**src/rtl/pkg_drop_sched.sv**
```systemverilog
// Round-robin drop scheduler: grants one port's drop request at a time, walks the
// packet's linked list through the shared lookup port and recycles each freed block.
//
// state    | meaning
// S_IDLE   | arbitrate the four drop requests
// S_LOOKUP | recycle last block, or issue next-pointer read for rCur
// S_WAIT   | wait for next-pointer reply, abort after TIMEOUT_CYC cycles
module pkg_drop_sched #(
  parameter int ADDR_LENTH  = 12,
  parameter int CNT_WIDTH   = 16,
  parameter int TIMEOUT_CYC = 15
) (
  input  logic                  iClk,
  input  logic                  iRst_n,
  input  logic [ADDR_LENTH-1:0] iPkgFirAddr0,
  input  logic [ADDR_LENTH-1:0] iPkgFirAddr1,
  input  logic [ADDR_LENTH-1:0] iPkgFirAddr2,
  input  logic [ADDR_LENTH-1:0] iPkgFirAddr3,
  input  logic [3:0]            iPkgBlockNum0,
  input  logic [3:0]            iPkgBlockNum1,
  input  logic [3:0]            iPkgBlockNum2,
  input  logic [3:0]            iPkgBlockNum3,
  input  logic                  iPkgDropVld0,
  input  logic                  iPkgDropVld1,
  input  logic                  iPkgDropVld2,
  input  logic                  iPkgDropVld3,
  output logic                  oPkgDropRdy0,
  output logic                  oPkgDropRdy1,
  output logic                  oPkgDropRdy2,
  output logic                  oPkgDropRdy3,
  output logic [ADDR_LENTH-1:0] oDropAddr,
  output logic                  oDropAddrVld,
  input  logic [ADDR_LENTH-1:0] iDropData,
  input  logic                  iDropDataVld,
  output logic [ADDR_LENTH-1:0] oRcvrAddr,
  output logic                  oRcvrAddrVld,
  output logic                  oBusy,
  output logic                  oTimeout,
  output logic [CNT_WIDTH-1:0]  oFreedCnt
);

  typedef enum logic [1:0] {S_IDLE, S_LOOKUP, S_WAIT} state_t;

  localparam logic [7:0] TMO_LAST = 8'(TIMEOUT_CYC - 1);

  state_t                state;
  logic [ADDR_LENTH-1:0] rCur;
  logic [3:0]            rRem;
  logic [7:0]            rTmo;
  logic [1:0]            rPtr;

  logic [3:0]            vld;
  logic [ADDR_LENTH-1:0] fir [4];
  logic [3:0]            num [4];
  logic [3:0]            rdy;
  logic [1:0]            gnt_idx;
  logic [1:0]            scan_idx;
  logic                  gnt_any;

  assign vld    = {iPkgDropVld3, iPkgDropVld2, iPkgDropVld1, iPkgDropVld0};
  assign fir[0] = iPkgFirAddr0;
  assign fir[1] = iPkgFirAddr1;
  assign fir[2] = iPkgFirAddr2;
  assign fir[3] = iPkgFirAddr3;
  assign num[0] = iPkgBlockNum0;
  assign num[1] = iPkgBlockNum1;
  assign num[2] = iPkgBlockNum2;
  assign num[3] = iPkgBlockNum3;

  // Ready is held off during reset so a requester never sees an accept that reset discards.
  always_comb begin
    gnt_any  = 1'b0;
    gnt_idx  = 2'd0;
    scan_idx = 2'd0;
    rdy      = 4'b0000;
    if (state == S_IDLE && iRst_n) begin
      for (int i = 0; i < 4; i++) begin
        scan_idx = rPtr + 2'(i);
        if (!gnt_any && vld[scan_idx]) begin
          gnt_any = 1'b1;
          gnt_idx = scan_idx;
        end
      end
    end
    if (gnt_any) rdy[gnt_idx] = 1'b1;
  end

  assign oPkgDropRdy0 = rdy[0];
  assign oPkgDropRdy1 = rdy[1];
  assign oPkgDropRdy2 = rdy[2];
  assign oPkgDropRdy3 = rdy[3];

  always_ff @(posedge iClk) begin
    if (!iRst_n) begin
      state        <= S_IDLE;
      rCur         <= '0;
      rRem         <= '0;
      rTmo         <= '0;
      rPtr         <= '0;
      oDropAddr    <= '0;
      oDropAddrVld <= 1'b0;
      oRcvrAddr    <= '0;
      oRcvrAddrVld <= 1'b0;
      oBusy        <= 1'b0;
      oTimeout     <= 1'b0;
      oFreedCnt    <= '0;
    end else begin
      oDropAddrVld <= 1'b0;
      oRcvrAddrVld <= 1'b0;
      oTimeout     <= 1'b0;
      case (state)
        S_IDLE: begin
          if (gnt_any) begin
            rCur  <= fir[gnt_idx];
            rRem  <= num[gnt_idx];
            rPtr  <= gnt_idx + 2'd1;
            state <= S_LOOKUP;
            oBusy <= 1'b1;
          end
        end
        S_LOOKUP: begin
          if (rRem == 4'd0) begin
            oRcvrAddr    <= rCur;
            oRcvrAddrVld <= 1'b1;
            oFreedCnt    <= oFreedCnt + 1'b1;
            state        <= S_IDLE;
            oBusy        <= 1'b0;
          end else begin
            oDropAddr    <= rCur;
            oDropAddrVld <= 1'b1;
            rTmo         <= 8'd0;
            state        <= S_WAIT;
          end
        end
        S_WAIT: begin
          // A block is freed only once its next pointer has been captured.
          if (iDropDataVld) begin
            oRcvrAddr    <= rCur;
            oRcvrAddrVld <= 1'b1;
            oFreedCnt    <= oFreedCnt + 1'b1;
            rCur         <= iDropData;
            rRem         <= rRem - 4'd1;
            state        <= S_LOOKUP;
          end else if (rTmo == TMO_LAST) begin
            oTimeout <= 1'b1;
            state    <= S_IDLE;
            oBusy    <= 1'b0;
          end else begin
            rTmo <= rTmo + 8'd1;
          end
        end
        default: begin
          state <= S_IDLE;
          oBusy <= 1'b0;
        end
      endcase
    end
  end

endmodule

```
**config.mk**
```make
export PLATFORM = ihp-sg13g2
export DESIGN_NAME = pkg_drop_sched
export DESIGN_NICKNAME = d
export VERILOG_FILES = /design/src/rtl/pkg_drop_sched.sv
export SDC_FILE = /design/constraint.sdc
export NUM_CORES = 1
export LEC_CHECK = 0
export BUFFER_PORTS_ARGS = -buffer_cell sg13g2_buf_4
export CAP_MARGIN = 40
export CORE_MARGIN = 22
export CORE_UTILIZATION = 50
export CTS_CLUSTER_DIAMETER = 50
export DETAILED_ROUTE_END_ITERATION = 7
export HOLD_SLACK_MARGIN = 0.1
export PLACE_DENSITY = 0.79
export SYNTH_ARGS = -nofsm -noshare
export SYNTH_HDL_FRONTEND = slang
export SYNTH_SLANG_ARGS = --single-unit
export TNS_END_PERCENT = 30
```
**constraint.sdc**
```tcl
create_clock -name iClk -period 1.5 [get_ports iClk]
set_clock_uncertainty 0.1 [all_clocks]
set_input_delay 0.225 -clock iClk [delete_from_list [all_inputs] [get_ports iClk]]
set_output_delay 0.225 -clock iClk [all_outputs]
set_load 0.03 [all_outputs]
```
-- After elaboration in Yosys (flattened, before gate mapping)
Index checks and enable logic that the tools add are counted.
- add/subtract/negate cells: 7
- $mul: 0
- divide/modulo/power cells: 0
- $lt $le $gt $ge: 7
- eq/ne operators: 11
- shifts and indexed selects: 0
- multiplexer cells: 61
- bitwise gates (word level): 4
- reductions and logical operators: 21
- operator list (kind ; number):
    12-bit two-way mux ; 6
    12-bit case mux with 2 select lines ; 2
    16-bit two-way mux ; 2
    16-bit case mux with 2 select lines ; 1
    12-bit binary-select mux with 2-bit select ; 1
    8-bit two-way mux ; 3
    1-bit two-way mux ; 21
    4-bit two-way mux ; 5
    2-bit two-way mux ; 9
    16-bit by 1-bit adder with 16-bit output (second input constant) ; 1
    8-bit case mux with 2 select lines ; 1
    2-bit by 3-bit less-than comparator with 1-bit output (second input constant) ; 5
    2-bit inequality test (second input constant) ; 7
    8-bit by 1-bit adder with 8-bit output (second input constant) ; 1
    1-bit binary-select mux with 2-bit select ; 4
    4-bit binary-select mux with 2-bit select ; 1
    8-bit by 4-bit equality test with 1-bit output (second input constant) ; 1
    4-bit case mux with 2 select lines ; 1
    2-bit AND reduction ; 4
    4-bit AND reduction ; 2
    2-bit case mux with 3 select lines ; 1
    3-bit AND reduction ; 2
    1-bit logical AND ; 5
    2-bit by 1-bit adder with 2-bit output (second input constant) ; 2
    17 further kinds ; 23
- register bits: 72
- bits in latches: 0
- bits in writable memories: 0
- memory bits (read-only): 0
- word-level logic and storage cells: 123
- memories: 0

-- Depth between registers and ports, before layout
- depth after elaboration: 22
- depth in mapped cells: 9
- mapped depth without buffers: 5

-- Least setup slack after synthesis
No wires, ideal clock.
- path kind: register to output
- start: register rPtr[1]
- end: output port oPkgDropRdy1
- arrival time: 1272 ps
- data required time: 1175 ps
- path slack: -97 ps
- cell stages (with the launch flop): 9
- path buffers: 4
- cell sequence: dfrbpq_1 buf_16 mux2_1 buf_4 and2_1 buf_4 nor4_2 buf_8 and2_1
- word-level cells in the longest chain between the ends: 21
- elaborated cells between the ends (all ways): 36
- RTL lines (item ; RTL line ; text):
    start: declaration ; 50 ; logic [1:0] rPtr;
    start signal: assignment ; 116 ; rPtr <= gnt_idx + 2'd1;
    1-bit binary-select mux with 2-bit select ; 79 ; if (!gnt_any && vld[scan_idx]) begin
    1-bit two-way mux (implied by the code) ; 79 ;
    1-bit two-way mux ; 79 ;
    1-bit two-way mux ; 76 ; if (state == S_IDLE && iRst_n) begin
    1-bit logical NOT ; 79 ;
    1-bit logical AND ; 79 ;
    1-bit two-way mux ; 79 ;
    1-bit two-way mux ; 76 ;
    [... 5 more ...] ; -- ;
    1-bit logical AND ; 79 ;
    2-bit two-way mux ; 79 ;
    2-bit two-way mux ; 76 ;
    2-bit by 3-bit less-than comparator with 1-bit output (implied by the code) or 2-bit by 1-bit >= comparator with 1-bit output (tied branches) ; 85 ; if (gnt_any) rdy[gnt_idx] = 1'b1;
    1-bit logical AND (implied by the code) ; 85 ;
    1-bit two-way mux (implied by the code) ; 85 ;
    1-bit demux with 2-bit select ; 85 ;
    4-bit two-way mux * ; 85 ;
    end: declaration ; 28 ; output logic oPkgDropRdy1,
Mark *: on every way between the ends. The rest lies on a longest branch, timed or not. The select of a mux whose other input is x is not followed.

-- Worst setup path after layout
- start: register rPtr[1]
- end: output port oPkgDropRdy3
- word-level cells in the longest chain between the ends: 21
- elaborated cells between the ends (all ways): 36
- RTL lines (item ; RTL line ; text):
    1-bit binary-select mux with 2-bit select ; 79 ;
    1-bit two-way mux (implied by the code) ; 79 ;
    1-bit two-way mux ; 79 ;
    1-bit two-way mux ; 76 ;
    1-bit logical NOT ; 79 ;
    1-bit logical AND ; 79 ;
    1-bit two-way mux ; 79 ;
    1-bit two-way mux ; 76 ;
    [... 5 more ...] ; -- ;
    1-bit logical AND ; 79 ;
    2-bit two-way mux ; 79 ;
    2-bit two-way mux ; 76 ;
    2-bit by 3-bit less-than comparator with 1-bit output (implied by the code) or 2-bit by 1-bit >= comparator with 1-bit output (tied branches) ; 85 ;
    1-bit logical AND (implied by the code) ; 85 ;
    1-bit two-way mux (implied by the code) ; 85 ;
    1-bit demux with 2-bit select ; 85 ;
    4-bit two-way mux * ; 85 ;
    end: declaration ; 30 ; output logic oPkgDropRdy3,
Marked as above.

==> results.py <==
metrics = {
    "outcome": {
        "outcome": "finished, violations left",
        "violations": "fanout limit, setup timing",
    },
    "cts": {
        "cts_made_buffers": 17,
        "clk_pin_slew_worst_paths_ns": 0.04,
        "clock_path_buffers": 2,
        "cts.sinks": 72,
        "clk_latency_ns": 0.34,
        "cts.htree.levels": 4,
        "clock-root-buffer": "buf_4",
        "cts_tree": "built",
    },
    "global_routing": {
        "overflow": 0,
        "grt_pass1_vias": 5210,
        "grt_util_all_layers_pct": 10.4,
        "grt_pass1_wl_um": 35900,
        "grt_max_degree": 17,
        "antenna_found_initial": 0,
    },
    "setup_path": {
        "critPathKind": "flop to output pin",
        "cp_data_arrival_time_ns": 1.30,
        "worst-path-max-fanout": 7,
        "end_kind": "output pin",
        "cp.required_ns": 1.17,
        "start_kind": "flop",
    },
    "pwr": {
        "pwr_density_cell_mw_per_mm2": 434,
        "combPwrFrac_pct": 20.8,
        "pwr-share-seq_pct": 52.8,
        "power.internal_mw": 4.17,
        "ir_worst_vdd_mv": 11.9,
        "power.share.clock_pct": 26.4,
        "p_sw_mw": 1.24,
        "p_leak_nw": 363,
        "p_sw_share_pct": 23.0,
    },
    "timing": {
        "finalCritPeriodShare_pct": 108,
        "tightest_slew_ns": 0.221,
        "setup_viol": 3,
        "setup_tns_ns": -0.229,
        "max_freq_mhz": 616,
        "grt_setup_unrepaired": "true",
        "slew_headroom_pct": 91.2,
        "hold_viol_final": 0,
        "holdWs_ns": 0.110,
        "fanout_violations": 1,
        "worst_slack_ns": -0.122,
        "min_period_ns": 1.62,
        "slew_viol_final": 0,
    },
    "die": {
        "fp.dieW_um": 175,
        "die-area_sq_mm": 0.0305,
        "die_y_um": 175,
        "rows": 34,
        "io_pins": 131,
        "start_util_pct": 50.9,
        "taps": 0,
        "core_area_sq_mm": 0.0167,
    },
    "synthesis": {
        "synth_cells": 607,
        "synth_warnings": 1,
        "ys_ff_latch": 72,
        "ys_seq_area_share_pct": 41.4,
        "synth.distinct_cells": 33,
        "syn_area_sq_mm": 0.00852,
        "syn_area_per_cell_sq_um": 14.0,
    },
    "finish": {
        "multi_input_area_sq_mm": 0.00435,
        "ff_latch_area_sq_mm": 0.00353,
        "area_delta_synth_final_pct": 46.4,
        "nNetsFinal": 996,
        "fillers": 756,
        "diodes": 0,
        "layout-drive-gt1-share_pct": 20.3,
    },
    "route": {
        "drc_errors": 0,
        "wl_per_cell_um": 25.1,
        "drt_iter0_markers": 435,
        "wirelength_um": 23200,
        "routed_via_density": 5.76,
        "dr_total_vias": 5331,
        "firstDrtPassIters": 4,
        "drtAntennaViolNets": 0,
    },
    "worst_hold_path": {
        "hold_class": "input pin to flop",
    },
    "placed_design": {
        "place_ws_ns": 0.0171,
        "port_buffers": 130,
        "gp_congestion": 0.614,
        "post-dp-hpwl_um": 18100,
    },
    "run": {
        "max-cap-violations": 0,
    },
}
[synthesized netlist by cell type, drive strengths merged]
cell | count | area (sq um)
nor3 | 22 | 207
and2 | 17 | 154
mux2 | 8 | 145
nor4 | 11 | 131
nand3b | 3 | 38.1
buf | 55 | 495
and4 | 1 | 14.5
a21o | 13 | 165
inv | 36 | 196
and3 | 13 | 165
nand4 | 8 | 87.1
a221oi | 20 | 290
or3 | 2 | 25.4
tiehi | 1 | 7.26
nand2b | 4 | 36.3
or4 | 2 | 29.0
xor2 | 10 | 145
a21oi | 70 | 635
xnor2 | 6 | 87.1
nor2 | 47 | 341
nor2b | 17 | 154
o21ai | 63 | 572
nand3 | 38 | 345
dfrbpq | 72 | 3530
a22oi | 2 | 21.7
nand2 | 53 | 385
or2 | 13 | 118
[flip-flops by register name, summed over array words and instances (netlist names), 2 cells and up]
signal     count
rPtr           2
rRem           4
oDropAddr     12
state          2
oRcvrAddr     12
rCur          12
oFreedCnt     16
rTmo           8
[layout make-up]
type                    instances  share of cell area, %
flip-flops and latches         72                   28.3
tie cells                      72                   4.19
inverters                      36                   1.57
repair buffers                271                   27.1
clock buffers                  24                   3.55
multi-input cells             443                   34.9
clock inverters                 8                  0.349
[critical path, cell delays in order, from the launching register on]
cell,delay [ns]
dfrbpq_2,0.24
buf_2,0.11
nor2b_1,0.03
a221oi_1,0.12
buf_2,0.15
and2_1,0.11
and2_2,0.12
buf_8,0.09
[layer usage]
metal | up-vias | global-route usage [%] | wire (um)
Metal4 | 2 | 0.134 | 1320
Metal3 | 227 | 16.1 | 10200
Metal5 | - | 0 | 11
Metal2 | 2381 | 26.5 | 11700
Metal1 | 2721 | - | -
[power groups by stage]
stage	Combinational, mW	Sequential (mW)	Clock, mW
floorplan	0.597	2.88	0
global placement	0.949	2.87	0
detailed placement	0.977	2.88	0
CTS	1.07	2.85	1.45
global route	1.23	2.87	1.53
finish	1.12	2.86	1.43
[logic make-up (layout without fill, tap and decap cells)]
group	after synthesis	in the layout	share of synthesized area, %
AO/OA/AOI/OAI	168	168	19.8
AND/OR/NAND/NOR	251	251	26.2
flip-flops	72	72	41.4
XOR/XNOR	16	16	2.73
multiplexers	8	8	1.70
buffers and inverters	91	339	8.12
other	1	72	0.0852
[cells in the final DEF (no fill, tap or decap), drive strengths merged]
master,instances
a21oi,70
buf,254
nor2,47
a22oi,2
nor3,22
a21o,13
nand2b,4
xnor2,6
and2,17
or2,13
nor2b,17
nand2,53
nor4,11
inv,44
xor2,10
a221oi,20
o21ai,63
and3,13
or3,2
nand3b,3
or4,2
nand3,38
nand4,8
mux2,8
dlygate4sd3,41
dfrbpq,72
tiehi,72
and4,1
[repair_timing]
item / CTS / global route
gates resized for setup: 9 / 16
hold buffers: 41 / 0
endpoints found under the setup margin: 4 / 36
setup buffers: 7 / 14
pin swaps: 5 / 6
hold endpoints to repair: 17 / 0
[path summary, 6_finish.rpt]
kind,startpoint,to,slack [ns],cells past startpoint
max,rPtr[1]$_SDFFE_PN0P_,oPkgDropRdy3,-0.12,7
min,iPkgFirAddr1[2],rCur[2]$_SDFFE_PN0P_,0.11,5
max reg2reg,rPtr[1]$_SDFFE_PN0P_,rRem[1]$_SDFFE_PN0P_,-0.02,7
min reg2reg,oRcvrAddr[6]$_SDFFE_PN0P_,oRcvrAddr[6]$_SDFFE_PN0P_,0.20,2
[per-stage QoR]
step | total power [mW] | utilization, % | std cells | instance area (sq um)
final | 5.41 | 74.6 | 926 | 12500
after CTS | 5.37 | 73.7 | 914 | 12300
after global routing | 5.63 | 74.6 | 926 | 12500
after global placement | 3.82 | 66.2 | 834 | 11100
after floorplan | 3.47 | - | 678 | 9070
after detailed placement | 3.86 | 66.2 | 834 | 11100
No activity file was read; power rests on OpenSTA's default activity.
